$ cat config.mk
export PLATFORM = ihp-sg13g2
export DESIGN_NAME = logic_unit_arbiter
export DESIGN_NICKNAME = d
export VERILOG_FILES = /design/src/rtl/logic_unit_arbiter.sv
export SDC_FILE = /design/constraint.sdc
export NUM_CORES = 1
export LEC_CHECK = 0
export BUFFER_PORTS_ARGS = -buffer_cell sg13g2_buf_1
export CAP_MARGIN = 10
export CELL_PAD_IN_SITES_DETAIL_PLACEMENT = 1
export CELL_PAD_IN_SITES_GLOBAL_PLACEMENT = 1
export CORE_UTILIZATION = 35
export DETAILED_ROUTE_END_ITERATION = 6
export PLACE_DENSITY = 0.69
export SETUP_SLACK_MARGIN = 0.2
export SLEW_MARGIN = 15
export SYNTH_ARGS = -nofsm -noshare
export SYNTH_HDL_FRONTEND = slang
export SYNTH_SLANG_ARGS = --single-unit
$ cat constraint.sdc
create_clock -name clk -period 1.05 [get_ports clk]
set_clock_uncertainty 0.2 [all_clocks]
set_input_delay 0.21 -clock clk [delete_from_list [all_inputs] [get_ports clk]]
set_output_delay 0.21 -clock clk [all_outputs]
set_load 0.05 [all_outputs]
$ cat src/rtl/logic_unit_arbiter.sv
// Round-robin arbiter sharing one AND/OR logic unit between two requesters.
// Define LOGIC_UNIT_ARB_FIXED_PRIO_EN to make requester 0 win every tie instead.
module logic_unit_arbiter #(
    parameter int WIDTH = 4
) (
    input  logic             clk,
    input  logic             rst_n,
    input  logic             req0,
    input  logic             op0,
    input  logic [WIDTH-1:0] a0,
    input  logic [WIDTH-1:0] b0,
    input  logic             req1,
    input  logic             op1,
    input  logic [WIDTH-1:0] a1,
    input  logic [WIDTH-1:0] b1,
    output logic             ack0,
    output logic             ack1,
    output logic [WIDTH-1:0] result,
    output logic [1:0]       gnt,
    output logic             busy
);

    typedef enum logic [1:0] {
        IDLE,
        EXEC,
        DONE
    } state_t;

    state_t           state;
    logic             op_q;
    logic [WIDTH-1:0] a_q;
    logic [WIDTH-1:0] b_q;
    logic             pick1;

`ifdef LOGIC_UNIT_ARB_FIXED_PRIO_EN
    always_comb begin
        pick1 = req1 & ~req0;
    end
`else
    // last_grant is the index of the most recently served requester
    logic last_grant;

    always_comb begin
        pick1 = req1 & (~req0 | ~last_grant);
    end

    always_ff @(posedge clk or negedge rst_n) begin
        if (!rst_n) begin
            last_grant <= 1'b1;
        end else if (state == IDLE && (req0 || req1)) begin
            last_grant <= pick1;
        end
    end
`endif

    // Operands are captured once at grant; the ack is issued on leaving DONE
    always_ff @(posedge clk or negedge rst_n) begin
        if (!rst_n) begin
            state  <= IDLE;
            op_q   <= 1'b0;
            a_q    <= '0;
            b_q    <= '0;
            result <= '0;
            gnt    <= 2'b00;
            busy   <= 1'b0;
            ack0   <= 1'b0;
            ack1   <= 1'b0;
        end else begin
            ack0 <= 1'b0;
            ack1 <= 1'b0;
            case (state)
                IDLE: begin
                    if (req0 || req1) begin
                        gnt   <= pick1 ? 2'b10 : 2'b01;
                        busy  <= 1'b1;
                        op_q  <= pick1 ? op1 : op0;
                        a_q   <= pick1 ? a1 : a0;
                        b_q   <= pick1 ? b1 : b0;
                        state <= EXEC;
                    end
                end
                EXEC: begin
                    result <= op_q ? (a_q & b_q) : (a_q | b_q);
                    state  <= DONE;
                end
                DONE: begin
                    ack0  <= gnt[0];
                    ack1  <= gnt[1];
                    gnt   <= 2'b00;
                    busy  <= 1'b0;
                    state <= IDLE;
                end
                default: begin
                    state <= IDLE;
                end
            endcase
        end
    end

endmodule

======== Word-level counts from Yosys, hierarchy flattened ========
Cells that the tools add are included.
cells by class
  shift operators ......................... 0
  add/sub/neg operators ................... 0
  divide/modulo/power cells ............... 0
  bitwise gates (word level) .............. 6
  equal/unequal tests ..................... 3
  multipliers ............................. 0
  magnitude comparators ................... 0
  reductions and logical operators ........ 6
  muxes and demuxes ....................... 13
operators by type and width
  cell                                                  number
  two-way mux 4 bit                                     3
  case mux 2 bit (2 select lines)                       2
  two-way mux 2 bit                                     3
  bitwise AND 4 bit                                     1
  two-way mux 1 bit                                     4
  OR 4 bit                                              1
  AND reduction 2 bit                                   2
  equality test 2 x 1 -> 1 bit (second input constant)  1
  equality test 2 bit (second input constant)           1
  zero test 2 bit                                       1
  != test 2 x 1 -> 1 bit (second input constant)        1
  NOT 1 bit                                             2
  case mux 1 bit (2 select lines)                       1
  nonzero test 2 bit                                    1
  bitwise AND 1 bit                                     1
  logical AND 1 bit                                     1
  logical OR 1 bit                                      1
  OR 1 bit                                              1
word-level totals
  bits in read-only memories .............. 0
  memories kept ........................... 0
  RAM bits ................................ 0
  register bits ........................... 21
  latch bits .............................. 0

======== Logic depth before layout (Yosys ltp) ========
Gate-level depths: netlist of the first run.
  depth after elaboration ................. 6
  mapped depth ............................ 4
  gate-level depth less buffers ........... 3

======== Worst setup path before layout of the first run ========
No wires, ideal clock.
  path type ............................... reg2reg
  start point ............................. register state[0]
  end point ............................... register a_q[0]
  stages on the path, launching flop included .. 5
  slack ................................... 134 ps
  arrival ................................. 590 ps
  buffers on the path ..................... 1
  setup time .............................. 126 ps
  required time ........................... 724 ps
  path through ............................ dfrbpq_1 > or2_1 > buf_4 > o21ai_1 > nand3_1
between the ends
  word-level cells in the longest chain between the ends .. 2
RTL lines
  what                                  RTL line  text
  start, declared                       29        state_t state;
  start signal, assigned                59        state <= IDLE;
  start signal, assigned                79        state <= EXEC;
  start signal, assigned                84        state <= DONE;
  zero test 2 bit                       71        case (state)
  AND reduction 2 bit (no source line)  n/a
  end signal, assigned                  77        a_q <= pick1 ? a1 : a0;
  end, declared                         31        logic [WIDTH-1:0] a_q;
No other way between the ends.
A chain may end at the register's enable or synchronous reset.

======== Worst setup path after layout of the first run ========
  start point ............................. register state[1]
  end point ............................... register a_q[1]
The elaborated chain is that of the path after synthesis.

==> reports/qor.yml, run 1 <==
yosys:
  synthesis.area_per_instance_um2: 17.6
  synth_seq_area_share: 0.555
  synth.cell_area_mm2: 0.00185
  synthDominantAreaCellType: "sg13g2_dfrbpq_1"
  synth.ff_latch_count: 21
  synth.top_cells.by_area: "sg13g2_dfrbpq_1, sg13g2_nand4_1, sg13g2_o21ai_1"
  synth.top_cell.area_share: 0.555
  postSynthNetCount: 127
  post_synth_num_cell_types: 19
  yosysWarnings: 1
  syn-instance-count: 105
timing:
  timing.max_slew.rel_slack: 0.927
  drv_fanout: 0
  setup_viol_count_final: 0
  report.final.slew_viol_count: 0
  final-hold-violation-count: 0
  final_min_period_over_clock_period: 0.915
  worst_slew_pin_slew_ns: 0.182
  final_period_minus_worst_setup_slack_ns: 0.961
  timing.setup.tns_ns: 0
  hold-worst-slack_ns: 0.0142
  rsz0062_at_grt: "yes"
  achievable-frequency_mhz: 1040
clock_tree:
  clock_pin_slew_on_the_worst_setup_and_hold_paths_ns: 0.05
  tritoncts: "built"
  cts.path.max_buffers: 2
  hold_buffers: 0
  numCtsBuffers: 5
  cts_htree_levels: 2
  clk_latency_ns: 0.19
  clock_tree.root_cell: "sg13g2_buf_4"
  clkSinkCount: 21
die:
  core_area_mm2: 0.00493
  fp.dieW_um: 108
  floorplan.die_area_mm2: 0.0116
  ios: 31
  floorplan.die.height_um: 108
  tap_cells: 0
  floorplan.rows: 18
  initial_standard_cell_utilization_of_the_core: 0.376
worst_setup_path:
  critical_path_buffer_and_inverter_count: 1
  crit_arrival_ns: 0.83
  critical_path.endpoint_type: "register"
  crit_family: "simple AND/OR/NAND/NOR gates"
  worst-setup-path-type: "register to register"
  path_max_fanout: 8
  cp_cell_sequence: "or2_1 > buf_8 > o21ai_1 > nand3_1"
  crit_path_top_delay_cell: "sg13g2_dfrbpq_2"
  worstPathRequired_ns: 0.92
  critical_path.startpoint_type: "register"
  timing.critical_path.slowest_cell_delay_ns: 0.20
layout:
  insertedDiodeCount: 0
  final_nets: 186
  postLayoutCellArea_mm2: 0.00261
  syn2layout_area_growth_pct: 40.9
  n_fill_cell: 339
  most_used_cells_in_the_layout_excluding_fill_and_tap_cells: "sg13g2_buf_1, sg13g2_nand4_1, sg13g2_buf_8"
  instances_no_fill: 165
  final_layout_size_suffix_gt1_frac: 0.236
  layout.cells.most_common: "sg13g2_buf_1"
grt:
  grt_pass1_vias: 1057
  total_grt_overflow: 0
  grt_usage: 0.0567
  grt_first_pass_wirelength_um: 7010
  antenna_found_initial: 0
  grt_start_max_net_pins: 9
route:
  drc: 0
  detail_route.first_pass.iterations: 4
  metal4RoutedLength_um: 113
  routedWlPerCell_um: 26.6
  wirelength_um: 4380
  drtIter0Drc: 61
  ant_nets: 0
  vias: 990
  wl_metal2_um: 2660
  wl_metal3_um: 1610
  via_count_normalized_by_instance_count: 6.00
placement:
  numPlacedInstances: 145
  place_hpwl_um: 3380
  io_buffer_count: 30
  routabilityCongestion: 0.475
  total_cell_area_at_the_placement_stage_mm2: 0.00219
status:
  outcome: "finished clean"
power_and_ir_drop:
  p_leak_nw: 148
  power.density_cell_area_mw_per_mm2: 1450
  design_power_mw: 3.80
  max_rail_drop_vdd_mv: 8.55
flow_run:
  drv_cap: 0
hold_path:
  holdCritPathClass: "input port to register"
==> cell usage after synthesis <==
cell type / count
sg13g2_nor2b_1: 3
sg13g2_a21oi_1: 4
sg13g2_mux2_1: 4
sg13g2_buf_4: 2
sg13g2_nand2b_1: 2
sg13g2_nand2_1: 6
sg13g2_nand4_1: 18
sg13g2_dfrbpq_1: 21
sg13g2_nand3_1: 11
sg13g2_buf_2: 2
sg13g2_nor2_1: 7
sg13g2_nor2_2: 1
sg13g2_nor2b_2: 1
sg13g2_o21ai_1: 13
sg13g2_and2_1: 3
sg13g2_inv_1: 3
sg13g2_buf_1: 2
sg13g2_or2_1: 1
sg13g2_buf_8: 1
==> layer usage <==
metal | global-route usage | part of all wire
Metal2 | 0.156 | 0.61
Metal4 | 0 | 0.026
Metal3 | 0.0798 | 0.37
Metal5 | 0 | 0
==> cells by family after synthesis <==
family | count (synthesis) | share of synthesized area
buffers and inverters | 10 | 0.0548
AOI/OAI and AO/OA | 17 | 0.0833
DFF | 21 | 0.555
muxes | 4 | 0.0392
and+or+nand+nor | 53 | 0.267
==> registers in the layout, summed over array words and instances (netlist names) <==
name / cells
a_q: 4
b_q: 4
result: 4
gnt: 2
state: 2
ack0: 1
ack1: 1
busy: 1
last_grant: 1
op_q: 1
==> where the power goes <==
part	switching [mW]	internal (mW)
Clock	0.185	0.184
Combinational	0.760	0.873
Sequential	0.179	1.62
==> metrics by stage <==
step / utilization / setup WS, ns
6_report: 0.529 / 0.0895
5_1_grt: 0.529 / 0.0390
4_1_cts: 0.517 / 0.0906
3_5_place_dp: 0.444 / 0.0451
3_3_place_gp: 0.444 / 0.0596
2_1_floorplan: - / 0.174
==> worst paths after layout <==
check	start	end	slack (ns)	depth (start not counted)
max reg2reg	state[1]$_DFFE_PN0P_	a_q[1]$_DFFE_PN0P_	0.09	4
min	a0[3]	a_q[3]$_DFFE_PN0P_	0.01	3
min in group asynchronous	rst_n	gnt[1]$_DFFE_PN0P_	0.13	1
min reg2reg	b_q[3]$_DFFE_PN0P_	b_q[3]$_DFFE_PN0P_	0.13	2
max in group asynchronous	rst_n	ack0$_DFF_PN0_	0.37	2
max	state[1]$_DFFE_PN0P_	a_q[1]$_DFFE_PN0P_	0.09	4
==> what timing repair did <==
| action | in CTS | in global routing |
|---|---|---|
| resized for setup | 38 | 7 |
| pin swaps | 27 | 7 |
| endpoints found under the setup margin | 26 | 30 |
| setup buffers | 9 | 3 |
==> worst reg2reg max path, stage by stage, from the launching register on <==
cell             delay (ns)
sg13g2_dfrbpq_2        0.20
sg13g2_or2_1           0.14
sg13g2_buf_8           0.10
sg13g2_o21ai_1         0.11
sg13g2_nand3_1         0.10
==> layout make-up <==
type                            count  area (um^2)  area share
Clock inverter                      3         16.3     0.00625
Clock buffer                        5         72.6      0.0278
Sequential cell                    21         1050       0.400
Timing Repair Buffer               59          726       0.278
Inverter                            3         16.3     0.00625
Multi-Input combinational cell     74          735       0.281
No activity file was read; power rests on OpenSTA's default activity.
==> run 2, diff against run 1 <==
--- a/config.mk
+++ b/config.mk
@@ -11,9 +11,11 @@
 export CELL_PAD_IN_SITES_GLOBAL_PLACEMENT = 1
 export CORE_UTILIZATION = 35
 export DETAILED_ROUTE_END_ITERATION = 6
+export MAX_ROUTING_LAYER = Metal4
 export PLACE_DENSITY = 0.69
 export SETUP_SLACK_MARGIN = 0.2
 export SLEW_MARGIN = 15
 export SYNTH_ARGS = -nofsm -noshare
 export SYNTH_HDL_FRONTEND = slang
 export SYNTH_SLANG_ARGS = --single-unit
+export TNS_END_PERCENT = 1
==> run 2 against run 1 <==
Compared with the run above: wire length shrank 2.6%; combinational power shrank 17%; final cell count shrank 2.4%; clock power is essentially flat; maximum frequency shrank 0.80%; register-to-register slack is essentially flat; largest power group unchanged.
==> reports/qor.yml, run 2 (same netlist as run 1, synthesis figures left out) <==
grt:
  grt_first_pass_wirelength_um: 6620  # -5.6%
  total_grt_overflow: 0  # unchanged
  grt_start_max_net_pins: 9  # unchanged
  grt_pass1_vias: 1064  # +0.66%
  grt_usage: 0.0738  # +0.0172
  antenna_found_initial: 0  # unchanged
worst_setup_path:
  worstPathRequired_ns: 0.64  # -0.28 ns
  cp_cell_sequence: "buf_1"
  critical_path_buffer_and_inverter_count: 1  # unchanged
  path_max_fanout: 1  # -7
  critical_path.endpoint_type: "primary output"
  crit_arrival_ns: 0.56  # -0.27 ns
  worst-setup-path-type: "register to primary output"
  timing.critical_path.slowest_cell_delay_ns: 0.20  # about the same
  crit_path_top_delay_cell: "sg13g2_buf_1"
  crit_family: "buffers and inverters"
  critical_path.startpoint_type: "register"
  regToRegSetupSlack_ns: 0.09  # about the same
clock_tree:
  cts.path.max_buffers: 2  # unchanged
  clock_pin_slew_on_the_worst_setup_and_hold_paths_ns: 0.05  # about the same
  clock_tree.root_cell: "sg13g2_buf_4"
  hold_buffers: 0  # unchanged
  clkSinkCount: 21  # unchanged
  cts_htree_levels: 2  # unchanged
  numCtsBuffers: 5  # unchanged
  clk_latency_ns: 0.19  # about the same
  tritoncts: "built"
die:
  floorplan.rows: 18  # unchanged
  floorplan.die_area_mm2: 0.0116  # unchanged
  ios: 31  # unchanged
  core_area_mm2: 0.00493  # unchanged
  fp.dieW_um: 108  # unchanged
  floorplan.die.height_um: 108  # unchanged
  initial_standard_cell_utilization_of_the_core: 0.376  # unchanged
  tap_cells: 0  # unchanged
layout:
  syn2layout_area_growth_pct: 28.1
  layout.cells.most_common: "sg13g2_buf_1"
  n_fill_cell: 359  # +5.9%
  most_used_cells_in_the_layout_excluding_fill_and_tap_cells: "sg13g2_buf_1, sg13g2_dfrbpq_1, sg13g2_nand4_1"
  final_nets: 182  # -2.2%
  insertedDiodeCount: 0  # unchanged
  final_layout_size_suffix_gt1_frac: 0.180  # -0.0562
  largest_registers: "a_q: 4 flops, b_q: 4 flops, result: 4 flops"
power_and_ir_drop:
  power.density_cell_area_mw_per_mm2: 1460  # +0.60%
  p_leak_nw: 155  # +4.3%
  design_power_mw: 3.47  # -8.6%
  max_rail_drop_vdd_mv: 7.56  # -12%
timing:
  rsz0062_at_grt: "yes"
  final_min_period_over_clock_period: 0.922  # +0.00734
  timing.max_slew.rel_slack: 0.912  # -0.0152
  report.final.slew_viol_count: 0  # unchanged
  drv_fanout: 0  # unchanged
  setup_viol_count_final: 0  # unchanged
  final-hold-violation-count: 0  # unchanged
  worst_slew_pin_slew_ns: 0.221  # +0.0382 ns
  achievable-frequency_mhz: 1030  # -0.80%
  timing.setup.tns_ns: 0  # unchanged
  hold-worst-slack_ns: 0.0152  # +0.00107 ns
  final_period_minus_worst_setup_slack_ns: 0.968  # +0.00770 ns
route:
  vias: 960  # -3.0%
  wl_metal2_um: 2550  # -4.2%
  drtIter0Drc: 70  # +15%
  routedWlPerCell_um: 26.5  # -0.21%
  wirelength_um: 4270  # -2.6%
  ant_nets: 0  # unchanged
  topRoutingLayerUsed: "Metal4"
  detail_route.first_pass.iterations: 4  # unchanged
  drc: 0  # unchanged
  metal4RoutedLength_um: 44  # -61%
  via_count_normalized_by_instance_count: 5.96  # -0.62%
  wl_metal3_um: 1680  # +4.2%
placement:
  routabilityCongestion: 0.631  # +33%
  place_hpwl_um: 3220  # -4.8%
  io_buffer_count: 30  # unchanged
status:
  outcome: "finished clean"
hold_path:
  holdCritPathClass: "input port to register"
flow_run:
  drv_cap: 0  # unchanged
## run 2: cell count changes in the layout (fill, tap and decap cells not counted), sizes merged
cell and change:
buf -4
## run 2: area by class of cell
class / count / area, um^2 / share of cell area
Sequential cell: 21 / 1030 / 0.435
Multi-Input combinational cell: 74 / 722 / 0.304
Clock inverter: 3 / 16.3 / 0.00688
Clock buffer: 5 / 72.6 / 0.0306
Timing Repair Buffer: 55 / 513 / 0.216
Inverter: 3 / 16.3 / 0.00688
## run 2: layer usage
metal   track usage  up-vias
Metal5            -        -
Metal4            0        0
Metal3       0.0772       10
Metal2        0.143      441
Metal1            -      509
## run 2: power by group
part | switching (mW) | internal (mW)
clock | 0.186 | 0.184
sequential | 0.159 | 1.59
combinational | 0.722 | 0.627
total | 1.07 | 2.40
## run 2: what timing repair did
action / in CTS / in global routing
setup endpoints to repair: 28 / 29
pin swaps: 3 / 4
setup buffers: 3 / 4
resized for setup: 10 / 4
## run 2: final timing paths
kind	start	to	cells past startpoint
worst max-delay path	ack0$_DFF_PN0_	ack0	1
worst min-delay path	a1[3]	a_q[3]$_DFFE_PN0P_	3
worst max register to register	state[0]$_DFFE_PN0P_	b_q[2]$_DFFE_PN0P_	5
worst min register to register	gnt[0]$_DFFE_PN0P_	ack0$_DFF_PN0_	1
max in group asynchronous	rst_n	a_q[1]$_DFFE_PN0P_	2
min in group asynchronous	rst_n	gnt[1]$_DFFE_PN0P_	1
## run 2: through the flow
step / worst slack (ns) / util / cell area (um^2) / std cells
3_5_place_dp: -0.0206 / 0.436 / 2150 / 146
5_1_grt: 0.0314 / 0.481 / 2370 / 161
3_3_place_gp: -0.00361 / 0.436 / 2150 / 146
6_report: 0.0818 / 0.481 / 2370 / 161
4_1_cts: 0.0627 / 0.462 / 2280 / 157
2_1_floorplan: 0.174 / - / 1870 / 105
